`src/rtl/audio_stream_transceiver.sv`:
```
// SPI-slave PCM receiver feeding a frame FIFO that is streamed to a DAC as I2S.
// Underrun/overrun are sticky until status_clr.
module audio_stream_transceiver #(
    parameter int unsigned SAMPLE_W   = 16,
    parameter int unsigned SLOT_W     = 32,
    parameter int unsigned CHANNELS   = 2,
    parameter int unsigned FIFO_DEPTH = 8,
    parameter int unsigned BCLK_DIV   = 2
) (
    input  logic                                 input_clk,
    input  logic                                 reset,
    input  logic                                 spi_sclk,
    input  logic                                 spi_mosi,
    input  logic                                 spi_cs_n,
    input  logic                                 mute,
    input  logic                                 status_clr,
    output logic                                 i2s_mclk,
    output logic                                 i2s_bclk,
    output logic                                 i2s_ws,
    output logic                                 i2s_sd,
    output logic [$clog2(FIFO_DEPTH+1)-1:0]      fifo_level,
    output logic                                 underrun,
    output logic                                 overrun
);

    localparam int unsigned FRAME_W = CHANNELS * SAMPLE_W;
    localparam int unsigned CNT_W   = $clog2(FRAME_W + 1);
    localparam int unsigned LVL_W   = $clog2(FIFO_DEPTH + 1);
    localparam int unsigned PTR_W   = $clog2(FIFO_DEPTH);
    localparam int unsigned TX_W    = 2 * SLOT_W;
    localparam int unsigned K_W     = $clog2(TX_W);
    localparam int unsigned DIV_W   = (BCLK_DIV > 1) ? $clog2(BCLK_DIV) : 1;
    localparam int unsigned PAD_W   = SLOT_W - SAMPLE_W;

    localparam logic [CNT_W-1:0] FrameCnt = CNT_W'(FRAME_W);
    localparam logic [LVL_W-1:0] LvlFull  = LVL_W'(FIFO_DEPTH);
    localparam logic [K_W-1:0]   KMax     = K_W'(TX_W - 1);
    localparam logic [K_W-1:0]   WsLo     = K_W'(SLOT_W - 1);
    localparam logic [K_W-1:0]   WsHi     = K_W'(TX_W - 2);
    localparam logic [DIV_W-1:0] DivMax   = DIV_W'(BCLK_DIV - 1);

    // ------------------------------------------------------------------
    // SPI input synchronizers
    // ------------------------------------------------------------------
    logic [1:0] sclk_sync_q, mosi_sync_q, cs_sync_q;
    logic       sclk_prev_q;
    logic       sclk_s, mosi_s, cs_s, sclk_rise;

    always_ff @(posedge input_clk or negedge reset) begin
        if (!reset) begin
            sclk_sync_q <= 2'b00;
            mosi_sync_q <= 2'b00;
            cs_sync_q   <= 2'b11;
            sclk_prev_q <= 1'b0;
        end else begin
            sclk_sync_q <= {sclk_sync_q[0], spi_sclk};
            mosi_sync_q <= {mosi_sync_q[0], spi_mosi};
            cs_sync_q   <= {cs_sync_q[0], spi_cs_n};
            sclk_prev_q <= sclk_sync_q[1];
        end
    end

    assign sclk_s    = sclk_sync_q[1];
    assign mosi_s    = mosi_sync_q[1];
    assign cs_s      = cs_sync_q[1];
    assign sclk_rise = sclk_s & ~sclk_prev_q;

    // ------------------------------------------------------------------
    // SPI frame assembly
    // ------------------------------------------------------------------
    logic [FRAME_W-1:0] shift_q, shift_d;
    logic [CNT_W-1:0]   bit_cnt_q, bit_cnt_d;
    logic               push;

    // A completed frame is pushed even if CS rises in the same cycle.
    assign push = (bit_cnt_q == FrameCnt);

    always_comb begin
        shift_d   = shift_q;
        bit_cnt_d = bit_cnt_q;
        if (push) begin
            bit_cnt_d = '0;
        end
        if (cs_s) begin
            bit_cnt_d = '0;
        end else if (sclk_rise) begin
            shift_d   = {shift_q[FRAME_W-2:0], mosi_s};
            bit_cnt_d = push ? CNT_W'(1) : bit_cnt_q + CNT_W'(1);
        end
    end

    // ------------------------------------------------------------------
    // Frame FIFO
    // ------------------------------------------------------------------
    logic [FRAME_W-1:0] mem_q [FIFO_DEPTH];
    logic [PTR_W-1:0]   wr_ptr_q, wr_ptr_d, rd_ptr_q, rd_ptr_d;
    logic [LVL_W-1:0]   count_q, count_d;
    logic               fifo_empty, fifo_full, pop, push_ok, load;
    logic [FRAME_W-1:0] rd_data;

    assign fifo_empty = (count_q == '0);
    assign fifo_full  = (count_q == LvlFull);
    assign pop        = load & ~fifo_empty;
    // A concurrent pop frees the slot, so a push at full is only dropped without one.
    assign push_ok    = push & (~fifo_full | pop);
    assign rd_data    = mem_q[rd_ptr_q];

    always_comb begin
        wr_ptr_d = wr_ptr_q;
        rd_ptr_d = rd_ptr_q;
        count_d  = count_q;
        if (push_ok) begin
            wr_ptr_d = wr_ptr_q + PTR_W'(1);
        end
        if (pop) begin
            rd_ptr_d = rd_ptr_q + PTR_W'(1);
        end
        case ({push_ok, pop})
            2'b10:   count_d = count_q + LVL_W'(1);
            2'b01:   count_d = count_q - LVL_W'(1);
            default: count_d = count_q;
        endcase
    end

    always_ff @(posedge input_clk) begin
        if (push_ok) begin
            mem_q[wr_ptr_q] <= shift_q;
        end
    end

    // ------------------------------------------------------------------
    // BCLK divider
    // ------------------------------------------------------------------
    logic [DIV_W-1:0] div_q, div_d;
    logic             bclk_q, bclk_d;
    logic             div_wrap, fall_tick;

    assign div_wrap  = (div_q == DivMax);
    assign fall_tick = div_wrap & bclk_q;

    always_comb begin
        div_d  = div_wrap ? '0 : div_q + DIV_W'(1);
        bclk_d = div_wrap ? ~bclk_q : bclk_q;
    end

    // ------------------------------------------------------------------
    // I2S serializer
    // ------------------------------------------------------------------
    logic [K_W-1:0]      k_q, k_d;
    logic [TX_W-1:0]     tx_q, tx_d;
    logic                ws_q, ws_d, sd_q, sd_d;
    logic [SAMPLE_W-1:0] sample_l, sample_r;
    logic [SLOT_W-1:0]   slot_l, slot_r;
    logic [TX_W-1:0]     frame_word;

    // With one channel both picks land on the same sample.
    assign sample_l = rd_data[FRAME_W-1 -: SAMPLE_W];
    assign sample_r = rd_data[SAMPLE_W-1:0];
    assign slot_l   = SLOT_W'(sample_l) << PAD_W;
    assign slot_r   = SLOT_W'(sample_r) << PAD_W;

    always_comb begin
        k_d        = k_q;
        tx_d       = tx_q;
        ws_d       = ws_q;
        sd_d       = sd_q;
        load       = 1'b0;
        frame_word = (mute | fifo_empty) ? '0 : {slot_l, slot_r};
        if (fall_tick) begin
            k_d  = (k_q == KMax) ? '0 : k_q + K_W'(1);
            load = (k_q == KMax);
            ws_d = (k_d >= WsLo) && (k_d <= WsHi);
            if (load) begin
                sd_d = frame_word[TX_W-1];
                tx_d = frame_word << 1;
            end else begin
                sd_d = tx_q[TX_W-1];
                tx_d = tx_q << 1;
            end
        end
    end

    // ------------------------------------------------------------------
    // Sticky status; a set event beats a simultaneous clear
    // ------------------------------------------------------------------
    logic underrun_q, underrun_d, overrun_q, overrun_d;

    always_comb begin
        underrun_d = underrun_q;
        overrun_d  = overrun_q;
        if (status_clr) begin
            underrun_d = 1'b0;
            overrun_d  = 1'b0;
        end
        if (load && fifo_empty) begin
            underrun_d = 1'b1;
        end
        if (push && !push_ok) begin
            overrun_d = 1'b1;
        end
    end

    // ------------------------------------------------------------------
    // State registers
    // ------------------------------------------------------------------
    always_ff @(posedge input_clk or negedge reset) begin
        if (!reset) begin
            shift_q    <= '0;
            bit_cnt_q  <= '0;
            wr_ptr_q   <= '0;
            rd_ptr_q   <= '0;
            count_q    <= '0;
            div_q      <= '0;
            bclk_q     <= 1'b0;
            k_q        <= KMax;
            tx_q       <= '0;
            ws_q       <= 1'b0;
            sd_q       <= 1'b0;
            underrun_q <= 1'b0;
            overrun_q  <= 1'b0;
        end else begin
            shift_q    <= shift_d;
            bit_cnt_q  <= bit_cnt_d;
            wr_ptr_q   <= wr_ptr_d;
            rd_ptr_q   <= rd_ptr_d;
            count_q    <= count_d;
            div_q      <= div_d;
            bclk_q     <= bclk_d;
            k_q        <= k_d;
            tx_q       <= tx_d;
            ws_q       <= ws_d;
            sd_q       <= sd_d;
            underrun_q <= underrun_d;
            overrun_q  <= overrun_d;
        end
    end

    assign i2s_mclk   = input_clk;
    assign i2s_bclk   = bclk_q;
    assign i2s_ws     = ws_q;
    assign i2s_sd     = sd_q;
    assign fifo_level = count_q;
    assign underrun   = underrun_q;
    assign overrun    = overrun_q;

endmodule

```
`config.mk`:
```
export PLATFORM = asap7
export DESIGN_NAME = audio_stream_transceiver
export DESIGN_NICKNAME = d
export VERILOG_FILES = /design/src/rtl/audio_stream_transceiver.sv
export SDC_FILE = /design/constraint.sdc
export NUM_CORES = 1
export LEC_CHECK = 0
export ABC_AREA = 1
export BUFFER_PORTS_ARGS = -buffer_cell BUFx2_ASAP7_75t_R
export CAP_MARGIN = 20
export CORE_UTILIZATION = 50
export CORNER = WC
export DETAILED_ROUTE_END_ITERATION = 6
export PLACE_DENSITY = 0.73
export SYNTH_ARGS = -nofsm -noshare
export SYNTH_HDL_FRONTEND = slang
export SYNTH_SLANG_ARGS = --single-unit
```
`constraint.sdc`:
```
# times in ps, capacitances in fF
create_clock -name input_clk -period 775 [get_ports input_clk]
set_input_delay 155 -clock input_clk [delete_from_list [all_inputs] [get_ports input_clk]]
set_output_delay 155 -clock input_clk [all_outputs]
set_load 3 [all_outputs]
```
Yosys cells after proc, flatten, opt, wreduce, memory -nomap -nowiden --
Memories as Yosys holds them, arrays and structs flattened. Index checks and enable logic that the tools add are counted.
Cells by class: muxes and demuxes 16, eq/ne operators 5, bitwise logic cells 11, reduce and logical (&&, ||, !) cells 10, $add $sub $neg 7, $lt $le $gt $ge 2
Operators by type and width (count):
- $mux 64 | 2
- $mux 6 | 5
- $add 6x1->6 const B | 2
- $eq 6x6->1 const B | 2
- $mux 1 | 8
- $pmux 4 s2 | 1
- $add 3x1->3 const B | 2
- $ge 6x5->1 const B | 1
- $le 6x6->1 const B | 1
- $reduce_bool 2->1 | 3
- $not 1->1 | 5
- $add 4x1->4 const B | 1
- $and 1x1->1 | 4
- $eq 4x4->1 const B | 1
- $logic_not 4->1 | 1
- $sub 4x1->4 const B | 1
- $logic_and 1x1->1 | 3
- $reduce_bool 3->1 | 1
- $eq 2x1->1 const B | 1
- $eq 2x2->1 const B | 1
- $or 1x1->1 | 2
- $reduce_and 2->1 | 1
- $add 1x1->1 const B | 1
- $logic_not 1->1 | 1
Word-level totals: logic and storage cells 69, memories 1, bits in registers 131, bits in writable memories 256
Memory list:
- mem_q | words 8, bits a word 32, read ports 1, clocked after Yosys merged registers in 0, write ports 1, line 95 | logic [FRAME_W-1:0] mem_q [FIFO_DEPTH];

Logic depth before layout (Yosys ltp) --
Gate-level depths: netlist of run 1.
depth in word-level cells 8, mapped depth 10, gate-level depth less buffers 10

==> results.md, run 1 <==
- Status: completed
- DRC errors left: 0
- Yosys warns: 1
- HP Start: spi_sclk
- Arrival time at the worst endpoint: roughly 570 ps
- R2R setup slack: 134 ps
- Area contributors post-synth: DFFHQNx1, DFFASRHQNx1, OAI21x1
- Final slew viol count: 0
- Clock latency on the worst-skew pair: between 100 and 150 ps
- Top_reg_cell synth: DFFHQNx1
- Root Driver: BUFx8
- CTS hold repair buffers: 0
- Placed cells: between 2000 and 2500
- Power per cell area: between 2000 and 3000 nW/um2
- Initial Utilization: 50.3%
- M4 WL: between 400 and 500 um
- Post-DRT Antenna Nets: 0
- Die height: 24.8 um
- Yosys reg bits: between 300 and 400
- Final wirelength: slightly above 5 mm
- Final Hold Viols: 0
- Distinct cells, synth: 33
- Share of layout cells above drive strength 1: approximately 11%
- RSZ-0062 raised after global routing: false
- Largest area contributor in the netlist: DFFHQNx1
- Io pins: 17
- Worst setup margin: between 50 and 60 ps
- Clk slew on worst S/H paths: around 23 ps
- Die Span X: between 20 and 25 um
- Static Leak: around 3400 nW
- Post-synthesis sequential area ratio: 45.4%
- M3 wire length: 2.64 mm
- Slew HR: 21.2%
- Die area: ~600 um2
- CTS tree: done
- Final Util: a little over half
- Avg Cell Area, Syn: approximately 0.14 um2
- I/O Buffers: 16
- # nets final: about 1900
- DRT iter0 DRCs: approximately 280
- Fin cells: roughly 2100
- Site row count: between 80 and 90
- M2 WL: between 1.5 and 2 mm
- H-tree depth: 1
- # fillers: 2485
- Count leader, synth: OAI21x1
- Setup Fix Bufs, Post-CTS: 0
- Overflow after GRT: 0
- Max layer used: M5
- Longest Clk Path Bufs: 3
- Vias per cell: between 7 and 8
- Top cell type's share of synthesized area: approximately 29%
- Pin count of the biggest net entering global routing: 63
- Setup_tns: 0 ps
- Setup Crit Path Kind: clk2out
- Reg-to-Reg Start: fifo_level[1]$_DFFE_PN0P_
- Vias in the first global route: 14700
- Gr usage total: just over 10%
- PostCTS Resize Cnt: 0
- Core area: roughly 520 um2
- Worst-path maximum fanout: 21
- Routed len/inst: about 2.5 um
- Most frequent cells after synthesis: OAI21x1, DFFHQNx1, NAND2x1
- Total number of vias: about 16000
- DP HPWL: roughly 3.1 mm
- Dpl ws: between 150 and 200 ps
- CP Capture Type: output port
- Critical Path Source Type: clock port
- Least-Margin Pin Slew: between 200 and 300 ps
- Max-cap violation count: 0
- Netlist Area Pre-Place: between 200 and 300 um2
- P&R area growth vs syn: 4.48%
- Ys async rst share: 30.8%
- Setup violators final: 0
- Iteration count of the initial detailed-routing pass: 4
- CTS Buf Count: 22
- Worst clock skew: ~15 ps
- Tightest Hold Check Type: in2reg
- # diodes: 0
- Crit path from: input_clk
- Required time of the critical path: around 620 ps
- Routability cong.: ~0.55
- Post-Syn Instances: 1856
- First-pass GRT wire length: about 7.9 mm
- VDD IR-drop max: 1.41 mV
[per-stage QoR]
step | hold WS [ps] | cell area [um2] | total power, mW
floorplan | 67.2 | 264 | 0.438
global placement | 68.4 | 262 | 0.441
detailed placement | 69.8 | 262 | 0.441
CTS | 17.6 | 271 | 0.764
global route | 13.2 | 271 | 0.778
finish | 22.2 | 271 | 0.761
[registers in the layout, indices dropped and copies added, names as in the netlist, 2 cells and up]
name,cells
rd_ptr_q,3
mem_q,256
wr_ptr_q,3
bit_cnt_q,6
k_q,6
sclk_sync_q,2
mosi_sync_q,2
cs_sync_q,2
tx_q,47
fifo_level,4
shift_q,32
[layer usage]
metal | vias to the layer above | GRT usage, %
M3 | 829 | 21.8
M7 | - | 0
M4 | 59 | 1.29
M2 | 9355 | 24.5
M5 | 0 | 1.06
M6 | 0 | 0
M1 | 6026 | -
[cell families after synthesis]
| group | synth area share [%] |
|---|---|
| xor+xnor | 0.804 |
| other cells | 0.0169 |
| compound gates | 28.0 |
| flops | 45.4 |
| simple gates | 18.3 |
| fa+ha+maj | 0.0787 |
| buf+inv | 7.31 |
[power breakdown]
group | leakage (nW) | internal, mW | switching, mW
Sequential | 1040 | 0.398 | 0.00599
Clock | 185 | 0.179 | 0.155
Combinational | 2140 | 0.00412 | 0.0153
Total | 3360 | 0.581 | 0.176
[worst max-delay path, cell delays in order]
cell     delay, ps
BUFx8           34
BUFx8           57
BUFx16f         46
BUFx2           38
[cell usage in the layout (no fill, tap or decap), types with 2 or more instances in the layout]
master         n
OAI21x1      362
DFFHQNx1     256
NAND2x1      193
AO21x1       168
NOR2x1       144
INVx1        134
DFFASRHQNx1  114
TIEHIx1      114
AOI21x1       85
OR3x1         61
OA21x2        45
NAND3x1       41
BUFx2         36
AND2x2        33
BUFx16f       20
AND3x1        13
BUFx5         12
XOR2x2        11
BUFx3          8
BUFx6f         8
INVx2          4
NOR3x1         4
NOR2x2         4
INVx3          3
AO32x1         3
BUFx8          3
BUFx10         3
NAND2x2        2
AOI22x1        2
AOI221x1       2
XNOR2x2        2
BUFx4          2
BUFx4f         2
[layout make-up]
type                            instances  area (um2)  area share [%]
Tap cell                              168        4.90            1.81
Clock inverter                          3       0.525           0.194
Sequential cell                       370         118            43.5
Timing Repair Buffer                   56        5.28            1.95
Clock buffer                           38        8.60            3.17
Multi-Input combinational cell       1181         123            45.2
Inverter                              141        6.33            2.33
Tie cell                              114        4.99            1.84
[final timing paths]
check,to,depth (start not counted)
min,sclk_sync_q[0]$_DFF_PN0_,1
max in group asynchronous,tx_q[24]$_DFFE_PN0P_,2
min reg2reg,sclk_sync_q[1]$_DFF_PN0_,1
max,i2s_mclk,4
min in group asynchronous,tx_q[38]$_DFFE_PN0P_,1
max reg2reg,mem_q[3][27]$_DFFE_PP_,8
(Power assumes the default switching activity.)
==> inputs of run 2 (changes only) <==
Settings changed: ABC_AREA 1 to unset.
==> results.md, run 2 <==
- Status: completed (unchanged)
- Clock share of power: 41.4% (was 44.0%)
- CP delay by family, top: buffers and inverters (unchanged)
- Static Leak: 3490 nW (was 3360 nW)
- Initial Utilization: 50.5% (was 50.3%)
- Setup Fix Bufs, Post-CTS: 0 (unchanged)
- Setup violators final: 0 (unchanged)
- Distinct cells, synth: 32 (was 33)
- Final Hold Viols: 0 (unchanged)
- Sequential share of power: 56.0% (was 53.2%)
- Commonest non-fill, non-tap cell in the layout: AND2x2 (was OAI21x1)
- Internal: 0.604 mW (was 0.581 mW)
- Tightest Hold Check Type: in2reg (unchanged)
- Site row count: 83 (was 84)
- Final slew viol count: 0 (unchanged)
- First-pass GRT wire length: 7.54 mm (was 7.95 mm)
- Register name with the most flops: mem_q (unchanged)
- Critical Path Source Type: clock port (unchanged)
- Cell Chain, Critical Path: BUFx8 -> BUFx8 -> BUFx16f -> BUFx2 (unchanged)
- Switching Fraction: 26.0% (was 23.1%)
- Die Span X: 24.6 um (was 24.8 um)
- Required time of the critical path: 620 ps (about the same)
- Max reg flops: 256 (unchanged)
- Top cell type's share of synthesized area: 29.3% (was 28.8%)
- CTS hold repair buffers: 0 (unchanged)
- Final wirelength: 4.84 mm (was 5.11 mm)
- Netlist Area Pre-Place: 255 um2 (was 259 um2)
- Routability cong.: 0.539 (was 0.549)
- Routed len/inst: 2.41 um (was 2.47 um)
- Longest Clk Path Bufs: 3 (unchanged)
- Slew HR: 8.11% (was 21.2%)
- Clock latency on the worst-skew pair: 132 ps (was 133 ps)
- DRT iter0 DRCs: 353 (was 284)
- Worst-path maximum fanout: 20 (was 21)
- Setup_tns: 0 ps (unchanged)
- Largest area contributor in the netlist: DFFHQNx1 (unchanged)
- P&R area growth vs syn: 3.36% (was 4.48%)
- DRC errors left: 0 (unchanged)
- Io pins: 17 (unchanged)
- Gr usage total: 9.54% (was 10.1%)
- Count leader, synth: AND2x2 (was OAI21x1)
- Total number of vias: 15500 (was 16300)
- RSZ-0062 raised after global routing: false (unchanged)
- Power per cell area: 3120 nW/um2 (was 2810 nW/um2)
- Pin count of the biggest net entering global routing: 95 (was 63)
- # diodes: 0 (unchanged)
- Post-DRT Antenna Nets: 0 (unchanged)
- Max-cap violation count: 0 (unchanged)
- GR peak layer: M2 (unchanged)
- Post-Syn Instances: 1821 (was 1856)
- Die area: 604 um2 (was 614 um2)
- Yosys warns: 1 (unchanged)
- Yosys reg bits: 370 (unchanged)
- M2 usage: 23.6% (was 24.5%)
- Overflow after GRT: 0 (unchanged)
- Avg Cell Area, Syn: 0.140 um2 (about the same)
- CTS tree: done (unchanged)
- # nets final: 1830 (was 1895)
- Iteration count of the initial detailed-routing pass: 4 (unchanged)
- PostCTS Resize Cnt: 0 (unchanged)
- Worst clock skew: 13.8 ps (was 14.7 ps)
- Max stage delay on crit path: 57 ps (about the same)
- CTS Buf Count: 22 (unchanged)
- Buf+Inv Stages, Crit Path: 4 (unchanged)
- Global routing usage on M4: 1.14% (was 1.29%)
- Most used cell, CP: BUFx8 (unchanged)
- Grt M3 use: 20.4% (was 21.8%)
- Sw power: 0.214 mW (was 0.176 mW)
- Largest regs: mem_q x256, tx_q x47, shift_q x32 (unchanged)
- Root Driver: BUFx8 (unchanged)
- Least-Margin Pin Slew: 294 ps (was 252 ps)
- Core area: 505 um2 (was 516 um2)
- Ys async rst share: 30.8% (unchanged)
- Leading cell types in the layout, fill and taps excluded: AND2x2, DFFHQNx1, AOI21x1 (was OAI21x1, DFFHQNx1, NAND2x1)
- CP Capture Type: output port (unchanged)
- I/O Buffers: 16 (unchanged)
- DP HPWL: 2.84 mm (was 3.09 mm)
- Vias in the first global route: 14000 (was 14700)
- Share of layout cells above drive strength 1: 32.1% (was 10.7%)
- Setup Crit Path Kind: clk2out (unchanged)
- Clk slew on worst S/H paths: 24 ps (was 23 ps)
- VDD IR-drop max: 1.86 mV (was 1.41 mV)
- Comb pwr share: 2.6% (was 2.8%)
- Die height: 24.6 um (was 24.8 um)
- Most frequent cells after synthesis: AND2x2, DFFHQNx1, AOI21x1 (was OAI21x1, DFFHQNx1, NAND2x1)
- H-tree depth: 1 (unchanged)
- Top_reg_cell synth: DFFHQNx1 (unchanged)
- CP max-delay cell: BUFx8 (unchanged)
- Vias per cell: 7.72 (was 7.86)
- Post-synthesis sequential area ratio: 46.3% (was 45.4%)
- Hold WS: 22.9 ps (was 22.2 ps)
- Area contributors post-synth: DFFHQNx1, DFFASRHQNx1, AOI21x1 (was DFFHQNx1, DFFASRHQNx1, OAI21x1)
- Arrival time at the worst endpoint: 568 ps (about the same)
-- run 2: changes by cell type in the layout (fill, tap and decap cells not counted), sizes merged, moves of 38 or more --
cell,delta
NAND2,-44
OA211,+112
NOR2,-139
AND2,+230
OR3,-41
AOI21,+170
AO21,-71
OAI21,-326
NAND3,-42
OR2,+38
-- run 2: kinds of logic (layout without fill, tap and decap cells) --
kind of cell	count (synthesis)	count (layout)	share of synthesized area, %
buf+inv	312	216	7.87
xor+xnor	14	14	0.882
other cells	1	114	0.0172
fa+ha+maj	1	1	0.0801
simple gates	510	510	17.7
flops	370	370	46.3
compound gates	613	613	27.2
-- run 2: metrics by stage --
stage / total power, mW / utilization (%) / setup slack (ps) / cells / area [um2]
2_1_floorplan: 0.493 / - / 201 / 1934 / 260
3_3_place_gp: 0.496 / 50.3 / 162 / 1964 / 254
3_5_place_dp: 0.497 / 50.3 / 156 / 1964 / 254
4_1_cts: 0.825 / 52.2 / 45.9 / 2004 / 263
5_1_grt: 0.841 / 52.2 / 43.2 / 2004 / 263
6_report: 0.822 / 52.2 / 51.7 / 2004 / 263
-- run 2: layout make-up --
cell class	count	area (um2)
Tie cell	114	4.99
Clock inverter	9	0.948
Clock buffer	32	8.34
Timing Repair Buffer	42	3.65
Fill cell	2455	241
Tap cell	166	4.84
Inverter	133	5.89
Sequential cell	370	118
Multi-Input combinational cell	1138	117
-- run 2: metal layers --
layer / vias to the layer above / share of wire [%] / wire length [um]
M1: 5888 / - / -
M2: 8824 / 40 / 1910
M3: 713 / 51 / 2470
M4: 40 / 7.8 / 379
M5: 2 / 1.5 / 71
M6: 0 / 0.062 / 3
M7: - / 0 / 0
-- run 2: final timing paths --
check	slack (ps)	from	endpoint	cells after the start
setup reg to reg	143	k_q[2]$_DFFE_PN1P_	mem_q[2][25]$_DFFE_PP_	6
setup / recovery	52	input_clk	i2s_mclk	4
hold reg to reg	67	mosi_sync_q[0]$_DFF_PN0_	mosi_sync_q[1]$_DFF_PN0_	1
max in group asynchronous	493	reset	tx_q[57]$_DFFE_PN0P_	2
min in group asynchronous	51	reset	shift_q[13]$_DFFE_PN0P_	1
hold / removal	23	spi_sclk	sclk_sync_q[0]$_DFF_PN0_	1
-- run 2: worst register-to-register path, stage by stage (launching register included) --
cell	delay, ps
DFFASRHQNx1	113
OR4x1	89
OR2x2	94
AO21x1	80
OR2x2	112
BUFx3	86
AOI21x1	27
-- run 2: power groups by stage --
stage	logic, mW	registers, mW	clock network [mW]
global route	0.0227	0.463	0.356
CTS	0.0211	0.461	0.343
floorplan	0.0588	0.432	0.00261
finish	0.0211	0.460	0.340
detailed placement	0.0211	0.473	0.00261
global placement	0.0208	0.473	0.00261
==> inputs of run 3 (changes only) <==
Settings changed: CTS_BUF_LIST set to BUFx8_ASAP7_75t_R BUFx16f_ASAP7_75t_R.
==> results.md, run 3 (synthesized netlist as in run 2, its figures left out) <==
- CP max-delay cell: BUFx2 (was BUFx8)
- Worst clock skew: 16.2 ps (was 13.8 ps)
- Initial Utilization: 50.5% (unchanged)
- CTS tree: done (unchanged)
- CP Capture Type: output port (unchanged)
- Internal: 0.598 mW (was 0.604 mW)
- Cell Chain, Critical Path: BUFx8 -> BUFx8 -> BUFx2 (was BUFx8 -> BUFx8 -> BUFx16f -> BUFx2)
- Die height: 24.6 um (unchanged)
- Worst-path maximum fanout: 2 (was 20)
- Total number of vias: 15600 (was 15500)
- Static Leak: 3490 nW (about the same)
- Sequential share of power: 56.7% (was 56.0%)
- Setup violators final: 0 (unchanged)
- Pin count of the biggest net entering global routing: 95 (unchanged)
- P&R area growth vs syn: 3.28% (was 3.36%)
- Die Span X: 24.6 um (unchanged)
- Hold WS: 12.5 ps (was 22.9 ps)
- Dpl ws: 156 ps (unchanged)
- Vias per cell: 7.77 (was 7.72)
- Final Hold Viols: 0 (unchanged)
- Fin cells: 2008 (was 2004)
- Share of layout cells above drive strength 1: 32.1% (about the same)
- Site row count: 83 (unchanged)
- Placed cells: 1964 (unchanged)
- First-pass GRT wire length: 7.58 mm (was 7.54 mm)
- Status: completed (unchanged)
- Power per cell area: 3090 nW/um2 (was 3120 nW/um2)
- DRC errors left: 0 (unchanged)
- Arrival time at the worst endpoint: 496 ps (was 568 ps)
- Comb pwr share: 2.6% (about the same)
- Overflow after GRT: 0 (unchanged)
- Die area: 604 um2 (unchanged)
- DP HPWL: 2.84 mm (unchanged)
- Tightest Hold Check Type: in2reg (unchanged)
- Clock latency on the worst-skew pair: 167 ps (was 132 ps)
- Most used cell, CP: BUFx8 (unchanged)
- Critical Path Source Type: clock port (unchanged)
- Routability cong.: 0.539 (unchanged)
- # fillers: 2489 (was 2455)
- Core area: 505 um2 (unchanged)
- Iteration count of the initial detailed-routing pass: 4 (unchanged)
- Clk slew on worst S/H paths: 28 ps (was 24 ps)
- Post-DRT Antenna Nets: 0 (unchanged)
- Routed len/inst: 2.42 um (was 2.41 um)
- Io pins: 17 (unchanged)
- Vias in the first global route: 14100 (was 14000)
- Worst setup margin: 124 ps (was 51.7 ps)
- Final wirelength: 4.86 mm (was 4.84 mm)
- M2 WL: 1.91 mm (about the same)
- Setup Fix Bufs, Post-CTS: 0 (unchanged)
- RSZ-0062 raised after global routing: false (unchanged)
- I/O Buffers: 16 (unchanged)
- Clock share of power: 40.7% (was 41.4%)
- Setup Crit Path Kind: clk2out (unchanged)
- Slew HR: 8.35% (was 8.11%)
- VDD IR-drop max: 1.87 mV (was 1.86 mV)
- Required time of the critical path: 620 ps (about the same)
- Switching Fraction: 26.0% (about the same)
- Commonest non-fill, non-tap cell in the layout: AND2x2 (unchanged)
- M4 WL: 422 um (was 379 um)
- Final slew viol count: 0 (unchanged)
- DRT iter0 DRCs: 292 (was 353)
- Gr usage total: 9.69% (was 9.54%)
- M3 wire length: 2.46 mm (was 2.47 mm)
- Overall power: 0.813 mW (was 0.822 mW)
- # nets final: 1835 (was 1830)
- Largest regs: mem_q x256, tx_q x47, shift_q x32 (unchanged)
- Least-Margin Pin Slew: 293 ps (was 294 ps)
- Max stage delay on crit path: 36 ps (was 57 ps)
- # diodes: 0 (unchanged)
- Max-cap violation count: 0 (unchanged)
- Max reg flops: 256 (unchanged)
- Setup_tns: 0 ps (unchanged)
- Register name with the most flops: mem_q (unchanged)
- R2R setup slack: 146 ps (was 143 ps)
- Leading cell types in the layout, fill and taps excluded: AND2x2, DFFHQNx1, AOI21x1 (unchanged)
- Sw power: 0.211 mW (was 0.214 mW)
## run 3: cell count changes in the layout (fill, tap and decap cells not counted), sizes merged
cell and delta:
CKINVDC -1, INV +4, BUF +1
## run 3: path summary, 6_finish.rpt
kind,startpoint,end,cells after the start
min in group asynchronous,reset,shift_q[13]$_DFFE_PN0P_,1
worst min-delay path,spi_sclk,sclk_sync_q[0]$_DFF_PN0_,2
max in group asynchronous,reset,shift_q[29]$_DFFE_PN0P_,2
worst min register to register,sclk_sync_q[0]$_DFF_PN0_,sclk_sync_q[1]$_DFF_PN0_,1
worst max register to register,k_q[2]$_DFFE_PN1P_,mem_q[2][22]$_DFFE_PP_,6
worst max-delay path,input_clk,i2s_mclk,3
## run 3: metrics by stage
step / area (um2) / util, %
6_report: 263 / 52.1
4_1_cts: 263 / 52.1
3_3_place_gp: 254 / 50.3
2_1_floorplan: 260 / -
5_1_grt: 263 / 52.1
3_5_place_dp: 254 / 50.3
## run 3: power by group through the flow
stage	combinational, mW	sequential (mW)	clock, mW
floorplan	0.0588	0.432	0.00261
global placement	0.0208	0.473	0.00261
detailed placement	0.0211	0.473	0.00261
CTS	0.0213	0.461	0.333
global route	0.0229	0.462	0.346
finish	0.0214	0.460	0.331
## run 3: per-layer routing
metal  global-route usage, %  vias up  share of wire, %
M1                         -     5897                 -
M2                      23.7     8889                39
M3                      20.4      763                51
M4                      1.41       51               8.7
M5                      1.63        0               1.4
M6                         0        0                 0
M7                         0        -                 0
## run 3: layout make-up
type | count | area [um2] | share of cell area [%]
Clock inverter | 12 | 0.802 | 0.305
Multi-Input combinational cell | 1138 | 117 | 44.4
Inverter | 133 | 5.89 | 2.24
Timing Repair Buffer | 45 | 3.86 | 1.47
Tie cell | 114 | 4.99 | 1.90
Tap cell | 166 | 4.84 | 1.84
Sequential cell | 370 | 118 | 44.8
Clock buffer | 30 | 8.06 | 3.07
## run 3: timing repair
item,CTS,global route
resized for setup,0,0
hold endpoints to repair,3,0
hold buffers,3,0
## run 3: critical path, delay by kind of cell
kind     cells  cell delay (ps)
buf+inv      3              106
